`config.mk`:
```
export PLATFORM = ihp-sg13g2
export DESIGN_NAME = scoreboard_regfile
export DESIGN_NICKNAME = d
export VERILOG_FILES = /design/src/rtl/regfile_pkg.sv /design/src/rtl/rf_read_port.sv /design/src/rtl/scoreboard_regfile.sv
export SDC_FILE = /design/constraint.sdc
export NUM_CORES = 1
export LEC_CHECK = 0
export ABC_AREA = 1
export BUFFER_PORTS_ARGS = -buffer_cell sg13g2_buf_2
export CORE_UTILIZATION = 40
export DETAILED_ROUTE_END_ITERATION = 7
export HOLD_SLACK_MARGIN = 0.06
export PLACE_DENSITY_LB_ADDON = 0.25
export SLEW_MARGIN = 20
export SYNTH_ARGS = -nofsm -noshare
export SYNTH_HDL_FRONTEND = slang
export SYNTH_SLANG_ARGS = --single-unit
```
`constraint.sdc`:
```
create_clock -name clk -period 0.95 [get_ports clk]
set_input_delay 0.19 -clock clk [delete_from_list [all_inputs] [get_ports clk]]
set_output_delay 0.19 -clock clk [all_outputs]
set_load 0.02 [all_outputs]
```
`src/rtl/regfile_pkg.sv`:
```
// Shared constants and helpers for the scoreboard register file.
//   RF_DATA_W / RF_NUM_REGS / RF_NUM_RD : default width, depth and read-port count
//   rf_addr_ok(addr, n)                 : 1 when addr addresses one of n registers
// Optional feature macro used by the register file: REGFILE_BYPASS_EN.
package regfile_pkg;

   localparam int unsigned RF_DATA_W   = 8;
   localparam int unsigned RF_NUM_REGS = 4;
   localparam int unsigned RF_NUM_RD   = 2;

   function automatic logic rf_addr_ok(input logic [31:0] addr, input int unsigned n);
      return addr < n;
   endfunction

endpackage

```
`src/rtl/rf_read_port.sv`:
```
// One registered read port of the scoreboard register file.
// Ports:
//   clk_i, rst_ni            clock, synchronous active-low reset
//   regs_i, busy_i           flattened register contents and scoreboard vector
//   wr_en_i/wr_addr_i/...    in-range write of this cycle (forwarding source)
//   rsv_ready_i, rsv_addr_i  accepted reserve of this cycle
//   rd_en_i, rd_addr_i       read request
//   rd_data_o/rd_busy_o/rd_valid_o  registered read result
// Macro REGFILE_BYPASS_EN: forward a same-cycle write to the read result.
module rf_read_port import regfile_pkg::*; #(
   parameter int unsigned DATA_W   = RF_DATA_W,
   parameter int unsigned NUM_REGS = RF_NUM_REGS,
   parameter int unsigned ADDR_W   = $clog2(RF_NUM_REGS)
) (
   input  logic                       clk_i,
   input  logic                       rst_ni,
   input  logic [NUM_REGS*DATA_W-1:0] regs_i,
   input  logic [NUM_REGS-1:0]        busy_i,
   input  logic                       wr_en_i,
   input  logic [ADDR_W-1:0]          wr_addr_i,
   input  logic [DATA_W-1:0]          wr_data_i,
   input  logic                       rsv_ready_i,
   input  logic [ADDR_W-1:0]          rsv_addr_i,
   input  logic                       rd_en_i,
   input  logic [ADDR_W-1:0]          rd_addr_i,
   output logic [DATA_W-1:0]          rd_data_o,
   output logic                       rd_busy_o,
   output logic                       rd_valid_o
);

   logic [DATA_W-1:0] sel_data, data_d, data_q;
   logic              sel_busy, busy_d, busy_q;
   logic              valid_q;

   // Out-of-range addresses match no register and so read as zero / not busy.
   always_comb begin
      sel_data = '0;
      sel_busy = 1'b0;
      for (int unsigned r = 0; r < NUM_REGS; r++) begin
         if (rd_addr_i == ADDR_W'(r)) begin
            sel_data = regs_i[r*DATA_W +: DATA_W];
            sel_busy = busy_i[r];
         end
      end
   end

`ifdef REGFILE_BYPASS_EN
   // wr_en_i is already range-qualified by the top level.
   always_comb begin
      data_d = sel_data;
      busy_d = sel_busy;
      if (wr_en_i && (wr_addr_i == rd_addr_i)) begin
         data_d = wr_data_i;
         busy_d = rsv_ready_i && (rsv_addr_i == rd_addr_i);
      end
   end
`else
   logic unused_bypass;
   assign unused_bypass = ^{wr_en_i, wr_addr_i, wr_data_i, rsv_ready_i, rsv_addr_i};

   always_comb begin
      data_d = sel_data;
      busy_d = sel_busy;
   end
`endif

   always_ff @(posedge clk_i) begin
      if (!rst_ni) begin
         data_q  <= '0;
         busy_q  <= 1'b0;
         valid_q <= 1'b0;
      end else begin
         valid_q <= rd_en_i;
         if (rd_en_i) begin
            data_q <= data_d;
            busy_q <= busy_d;
         end
      end
   end

   assign rd_data_o  = data_q;
   assign rd_busy_o  = busy_q;
   assign rd_valid_o = valid_q;

endmodule

```
`src/rtl/scoreboard_regfile.sv`:
```
// Parametrised multi-port register file with a per-register busy scoreboard.
// Ports:
//   clk, reset (sync, active-low)
//   wr_en/wr_addr/wr_data     write; clears the busy bit of the target
//   rsv_en/rsv_addr/rsv_ready reserve handshake; sets the busy bit when accepted
//   rd_en/rd_addr             per-port read request, addresses packed ADDR_W per port
//   rd_data/rd_busy/rd_valid  registered per-port read results
//   busy                      registered scoreboard vector
// Macro REGFILE_BYPASS_EN: write-to-read forwarding in the read ports.
module scoreboard_regfile import regfile_pkg::*; #(
   parameter  int unsigned DATA_W   = RF_DATA_W,
   parameter  int unsigned NUM_REGS = RF_NUM_REGS,
   parameter  int unsigned NUM_RD   = RF_NUM_RD,
   localparam int unsigned ADDR_W   = $clog2(NUM_REGS)
) (
   input  logic                     clk,
   input  logic                     reset,
   input  logic                     wr_en,
   input  logic [ADDR_W-1:0]        wr_addr,
   input  logic [DATA_W-1:0]        wr_data,
   input  logic                     rsv_en,
   input  logic [ADDR_W-1:0]        rsv_addr,
   output logic                     rsv_ready,
   input  logic [NUM_RD-1:0]        rd_en,
   input  logic [NUM_RD*ADDR_W-1:0] rd_addr,
   output logic [NUM_RD*DATA_W-1:0] rd_data,
   output logic [NUM_RD-1:0]        rd_valid,
   output logic [NUM_RD-1:0]        rd_busy,
   output logic [NUM_REGS-1:0]      busy
);

   logic [DATA_W-1:0]          regs_q [NUM_REGS];
   logic [DATA_W-1:0]          regs_d [NUM_REGS];
   logic [NUM_REGS-1:0]        busy_q, busy_d;
   logic [NUM_REGS*DATA_W-1:0] regs_flat;
   logic                       wr_ok, rsv_cur_busy;

   assign wr_ok = wr_en && rf_addr_ok(32'(wr_addr), NUM_REGS);

   always_comb begin
      rsv_cur_busy = 1'b0;
      for (int unsigned r = 0; r < NUM_REGS; r++) begin
         if (rsv_addr == ADDR_W'(r)) rsv_cur_busy = busy_q[r];
      end
   end

   assign rsv_ready = reset && rsv_en && rf_addr_ok(32'(rsv_addr), NUM_REGS) && !rsv_cur_busy;

   // Reserve is applied after the write so a same-cycle reserve leaves busy set.
   always_comb begin
      busy_d = busy_q;
      for (int unsigned r = 0; r < NUM_REGS; r++) begin
         regs_d[r] = regs_q[r];
         if (wr_ok && (wr_addr == ADDR_W'(r))) begin
            regs_d[r] = wr_data;
            busy_d[r] = 1'b0;
         end
         if (rsv_ready && (rsv_addr == ADDR_W'(r))) busy_d[r] = 1'b1;
      end
   end

   always_ff @(posedge clk) begin
      if (!reset) begin
         for (int unsigned r = 0; r < NUM_REGS; r++) regs_q[r] <= '0;
         busy_q <= '0;
      end else begin
         for (int unsigned r = 0; r < NUM_REGS; r++) regs_q[r] <= regs_d[r];
         busy_q <= busy_d;
      end
   end

   always_comb begin
      regs_flat = '0;
      for (int unsigned r = 0; r < NUM_REGS; r++) regs_flat[r*DATA_W +: DATA_W] = regs_q[r];
   end

   assign busy = busy_q;

   for (genvar p = 0; p < NUM_RD; p++) begin : g_rd
      rf_read_port #(
         .DATA_W   (DATA_W),
         .NUM_REGS (NUM_REGS),
         .ADDR_W   (ADDR_W)
      ) u_port (
         .clk_i       (clk),
         .rst_ni      (reset),
         .regs_i      (regs_flat),
         .busy_i      (busy_q),
         .wr_en_i     (wr_ok),
         .wr_addr_i   (wr_addr),
         .wr_data_i   (wr_data),
         .rsv_ready_i (rsv_ready),
         .rsv_addr_i  (rsv_addr),
         .rd_en_i     (rd_en[p]),
         .rd_addr_i   (rd_addr[p*ADDR_W +: ADDR_W]),
         .rd_data_o   (rd_data[p*DATA_W +: DATA_W]),
         .rd_busy_o   (rd_busy[p]),
         .rd_valid_o  (rd_valid[p])
      );
   end

endmodule
```
==> impl_metrics.py, run 1 <==
metrics = {
    "sta": {
        "fin_ws_ns": 0.00259,
        "finalHoldViolCount": 0,
        "slew_headroom_pct": 91.2,
        "fin_crit_sh_pct": 99.7,
        "rsz0062_at_grt": "true",
        "fanout_violations": 0,
        "setup_viol": 0,
        "fin_crit_ns": 0.947,
        "drv_slew": 0,
        "finalClockSkew_ns": 0.00654,
        "worst_slew_pin_slew_ns": 0.221,
        "fmax_mhz": 1060,
    },
    "routing": {
        "vias": 2606,
        "wire_per_inst_microns": 24.3,
        "antenna_left": 0,
        "vias_per_cell": 5.52,
        "drtIter0Drc": 192,
        "wl_metal4_microns": 640,
        "routed_wl_mm": 11.5,
        "drc": 0,
        "drt-metal2-wl_mm": 5.74,
        "metal3_length_mm": 5.07,
        "dr.pass1.iters": 4,
    },
    "floorplan": {
        "ios": 47,
        "die_w_microns": 149,
        "die_area_sq_mm": 0.0221,
        "chipHeight_microns": 149,
        "taps": 0,
        "start_util_pct": 41.5,
        "coreArea_sq_mm": 0.0124,
        "rows": 29,
    },
    "layout": {
        "area_growth_pct": 25.7,
        "n_antenna_cell": 0,
        "nets": 496,
        "drive_above_1_share_pct": 21.8,
        "filler_cell_count": 740,
        "final_core_util_pct": 52.2,
    },
    "run_status": {
        "status": "complete, no violations",
    },
    "hold_path": {
        "holdCritPathClass": "in2reg",
    },
    "pwr": {
        "p_seq_share_pct": 71.7,
        "power_density_mw_per_mm2": 726,
        "power.switching_w": 0.000836,
        "clkPwrFrac_pct": 17.8,
        "p_int_w": 0.00387,
        "ir_drop_v": 0.00675,
        "leakage_nw": 401,
        "combPwrFrac_pct": 10.5,
        "switching_share_pct": 17.8,
    },
    "logic_synthesis": {
        "syn_inst": 338,
        "ys_seq_area_share_pct": 53.2,
        "synth-seq-cells": 56,
        "ys_warn_count": 1,
        "avgSynthCellArea_sq_um": 15.3,
        "yosys.cell_types.count": 21,
        "syn_area_sq_mm": 0.00516,
    },
    "setup_path": {
        "path_buf_inv": 1,
        "critical-path-top-delay-family": "simple AND/OR/NAND/NOR gates",
        "cp-start-kind": "flip-flop",
        "cp_cell_sequence": "nand3_1, nand2_2, nor2b_2, and2_1, buf_8",
        "cpMaxStageDelayCell": "dfrbpq_2",
        "critical_path_class": "reg2out",
        "crit_path_max_incr_delay_ns": 0.19,
        "cp-end-kind": "primary output",
        "cp_max_fo": 2,
        "arrival_ns": 0.76,
        "required_ns": 0.76,
    },
    "clock_network": {
        "cts_root_buf": "buf_4",
        "insertion_delay_ns": 0.24,
        "cts_buffer_depth": 2,
        "cts_buffers": 9,
        "clkSinkCount": 56,
        "hold_buffers": 0,
        "cts_max_level": 3,
        "clk_pin_slew_ns": 0.05,
        "cts_tree": "built",
    },
    "global_routing": {
        "globalRouteTotalUtil_pct": 7.36,
        "grt_pass1_vias": 2698,
        "antenna_found_initial": 0,
        "grt_pass1_wl_mm": 17.9,
        "grt_overflow_total": 0,
        "grt_max_degree": 9,
    },
    "flow_run": {
        "cap_violations": 0,
    },
    "place": {
        "pre_cts_ws_ns": 0.0228,
        "place_congestion": 0.467,
        "dp_hpwl_mm": 8.67,
        "place.port_buffers": 46,
    },
}
==> power groups by stage <==
stage               Combinational [W]  Clock, W  Sequential, W
finish                       0.000496  0.000837        0.00337
global route                 0.000550  0.000965        0.00337
CTS                          0.000490  0.000881        0.00337
detailed placement           0.000479         0        0.00342
global placement             0.000471         0        0.00341
floorplan                    0.000234         0        0.00343
==> per-layer routing <==
layer	vias up	GRT usage, %	share of wire [%]
Metal3	80	11.6	44
Metal4	0	0.354	5.6
Metal2	1137	18.3	50
Metal1	1389	-	-
Metal5	-	0	0
==> cell usage after synthesis, drive strengths merged <==
| master | instances | area, sq um |
|---|---|---|
| and2 | 2 | 18.1 |
| nor2 | 7 | 68.9 |
| nor3 | 5 | 45.4 |
| buf | 17 | 192 |
| tiehi | 1 | 7.26 |
| nand2 | 55 | 406 |
| nand3 | 12 | 109 |
| o21ai | 51 | 463 |
| inv | 40 | 229 |
| a22oi | 6 | 65.1 |
| nor2b | 9 | 88.9 |
| a21oi | 77 | 720 |
| dfrbpq | 56 | 2740 |
==> layout by cell type, fill, tap and decap left out, drive strengths merged <==
master  netlist  layout
and2          2       2
o21ai        51      51
dfrbpq       56      56
nor3          5       5
nor2          7       7
nor2b         9       9
tiehi         1      56
buf          17      96
a21oi        77      77
nand3        12      12
nand2        55      55
inv          40      40
a22oi         6       6
==> worst register-to-register path: stages, from the launching register on <==
cell,delay (ns)
dfrbpq_2,0.19
nand3_1,0.04
nand2_2,0.05
nor2b_2,0.06
buf_1,0.07
buf_2,0.08
nand3_1,0.11
a21oi_2,0.10
==> path summary, 6_finish.rpt <==
check	from	end	slack, ns	depth (start not counted)
min	wr_data[1]	regs_q[1][1]	0.15	3
max reg2reg	busy[3]	busy[2]	0.12	7
max	busy[3]	rsv_ready	0.003	5
min reg2reg	regs_q[0][0]	regs_q[0][0]	0.31	2
==> flip-flops by register name, indices dropped and copies added, names as in the netlist <==
signal	count
g_rd.u_port.rd_data_o	16
regs_q	32
g_rd.u_port.rd_valid_o	2
g_rd.u_port.rd_busy_o	2
busy	4
==> kinds of logic after synthesis <==
family | synth area share, %
AOI/OAI and AO/OA | 24.2
and+or+nand+nor | 14.3
buffers and inverters | 8.16
DFF | 53.2
other | 0.141
==> per-stage QoR <==
| stage | power [W] | instances | hold WS [ns] | cell area [sq um] | setup TNS, ns |
|---|---|---|---|---|---|
| after floorplan | 0.00366 | 393 | 0.276 | 5560 | 0 |
| after global placement | 0.00388 | 458 | 0.290 | 6260 | 0 |
| after detailed placement | 0.00389 | 458 | 0.296 | 6260 | 0 |
| after CTS | 0.00474 | 473 | 0.140 | 6460 | -0.0113 |
| after global routing | 0.00489 | 472 | 0.140 | 6480 | -0.0678 |
| final | 0.00470 | 472 | 0.151 | 6480 | 0 |
==> cell type report <==
| cell class | instances | area [sq um] | area share [%] |
|---|---|---|---|
| clock buffers | 9 | 131 | 2.02 |
| inverters | 40 | 229 | 3.53 |
| multi-input cells | 224 | 2000 | 30.9 |
| flip-flops and latches | 56 | 2750 | 42.4 |
| tie cells | 56 | 406 | 6.27 |
| repair buffers | 87 | 967 | 14.9 |
==> timing repair <==
item,CTS,global route
pin swaps,2,2
resized for setup,6,5
setup buffers,6,1
endpoints found under the setup margin,1,5
hold endpoints to repair,0,0
Note: power is estimated with default switching activity, not from simulation.
==> run 2, diff against run 1 <==
==> constraint.sdc (replaced) <==
create_clock -name clk -period 0.95 [get_ports clk]
set_input_delay 0.0475 -clock clk [delete_from_list [all_inputs] [get_ports clk]]
set_output_delay 0.0475 -clock clk [all_outputs]
set_load 0.02 [all_outputs]
==> impl_metrics.py, run 2 (synthesis gave the netlist of run 1 again) <==
metrics = {
    "layout": {
        "mostFrequentLayoutCells": "73 x a21oi_1, 56 x tiehi, 53 x nand2_1, 53 x dfrbpq_1, 51 x o21ai_1",
        "fin_area_sq_mm": 0.00646,
        "largest_reg_flops": 32,
        "regMostFlops": "regs_q",
        "n_antenna_cell": 0,
        "drive_above_1_share_pct": 17.6,
        "layout_commonest_cell": "a21oi_1",
        "nets": 501,
        "final_core_util_pct": 52.0,
        "filler_cell_count": 721,
        "area_growth_pct": 25.3,
    },
    "clock_network": {
        "insertion_delay_ns": 0.23,
        "cts_buffer_depth": 2,
        "cts_buffers": 9,
        "clkSinkCount": 56,
        "cts_max_level": 3,
        "cts_root_buf": "buf_4",
        "cts_tree": "built",
        "clk_pin_slew_ns": 0.05,
    },
    "sta": {
        "drv_slew": 0,
        "fin_crit_ns": 0.888,
        "finalClockSkew_ns": 0.00642,
        "holdWs_ns": 0.0789,
        "slew_headroom_pct": 90.3,
        "tns_ns": 0,
        "rsz0062_at_grt": "false",
        "fanout_violations": 0,
        "worst_slew_pin_slew_ns": 0.244,
        "finalHoldViolCount": 0,
        "fmax_mhz": 1130,
        "setup_viol": 0,
        "fin_crit_sh_pct": 93.5,
    },
    "floorplan": {
        "chipHeight_microns": 149,
        "ios": 47,
        "die_area_sq_mm": 0.0221,
        "rows": 29,
        "coreArea_sq_mm": 0.0124,
        "start_util_pct": 41.5,
        "taps": 0,
        "die_w_microns": 149,
    },
    "pwr": {
        "leakage_nw": 405,
        "ir_drop_v": 0.00982,
        "power_density_mw_per_mm2": 727,
    },
    "global_routing": {
        "grt_overflow_total": 0,
        "antenna_found_initial": 0,
        "globalRouteTotalUtil_pct": 6.90,
        "grt_pass1_wl_mm": 16.9,
        "grt_pass1_vias": 2589,
        "grt_max_degree": 9,
    },
    "routing": {
        "wl_metal4_microns": 594,
        "metal3_length_mm": 4.97,
        "vias": 2689,
        "dr.pass1.iters": 4,
        "antenna_left": 0,
        "drt-metal2-wl_mm": 5.43,
        "wire_per_inst_microns": 23.1,
        "routed_wl_mm": 11.0,
        "drtIter0Drc": 125,
        "drc": 0,
        "vias_per_cell": 5.64,
    },
    "setup_path": {
        "cp_cell_sequence": "nand3_1, nand2_1, nor2b_2, and2_1, buf_2",
        "cp_max_fo": 5,
        "arrival_ns": 0.84,
        "crit_path_max_incr_delay_ns": 0.21,
        "cp-end-kind": "primary output",
        "cpMaxStageDelayCell": "dfrbpq_2",
        "required_ns": 0.90,
        "critical_path_class": "reg2out",
        "cp-start-kind": "flip-flop",
    },
    "place": {
        "placed_area_sq_mm": 0.00608,
        "place.port_buffers": 46,
        "place_congestion": 0.468,
        "dp_hpwl_mm": 8.21,
    },
    "hold_path": {
        "holdCritPathClass": "in2reg",
    },
    "flow_run": {
        "cap_violations": 0,
    },
    "run_status": {
        "status": "complete, no violations",
    },
}
run 2: changes by cell type in the layout (fill, tap and decap cells not counted), sizes merged:
cell and change:
dlygate4sd3 +13, buf -8
run 2: power by group:
| part | total (W) | internal (W) | switching (W) |
|---|---|---|---|
| Clock | 0.000843 | 0.000350 | 0.000493 |
| Sequential | 0.00337 | 0.00332 | 0.0000510 |
| Combinational | 0.000477 | 0.000188 | 0.000290 |
| Total | 0.00469 | 0.00386 | 0.000834 |
run 2: final timing paths:
path,start,to,slack (ns),depth (start not counted)
min,rsv_addr[0],busy[3],0.08,5
max reg2reg,busy[3],busy[0],0.17,6
min reg2reg,regs_q[0][3],regs_q[0][3],0.31,2
max,busy[3],rsv_ready,0.06,5
run 2: worst max-delay path, delay by kind of cell, from the launching register on:
kind                   cells  cell delay (ns)
DFF                        1             0.21
and+or+nand+nor            4             0.28
buffers and inverters      1             0.10
run 2: layout make-up:
cell class	count	area, sq um	area share, %
inverters	40	229	3.54
clock buffers	9	131	2.02
tie cells	56	406	6.29
repair buffers	92	956	14.8
flip-flops and latches	56	2750	42.6
multi-input cells	224	1990	30.8
run 2: repair_timing:
action | 4_1_cts | 5_1_grt
setup endpoints to repair | 1 | 1
setup buffers | 0 | 4
resized for setup | 2 | 2
pin swaps | 0 | 0
hold buffers | 13 | 0
cloned | 0 | 0
hold endpoints to repair | 35 | 0
run 2: metal layers:
layer,track usage [%],share of wire (%)
Metal5,0,0.34
Metal4,0,5.4
Metal3,11.0,45
Metal2,17.3,49
run 2: stage by stage:
step,power (W),setup slack [ns],instances
global route,0.00486,0.00975,477
finish,0.00469,0.0617,477
global placement,0.00385,0.124,451
floorplan,0.00366,0.221,393
CTS,0.00471,0.0110,473
detailed placement,0.00386,0.0664,451
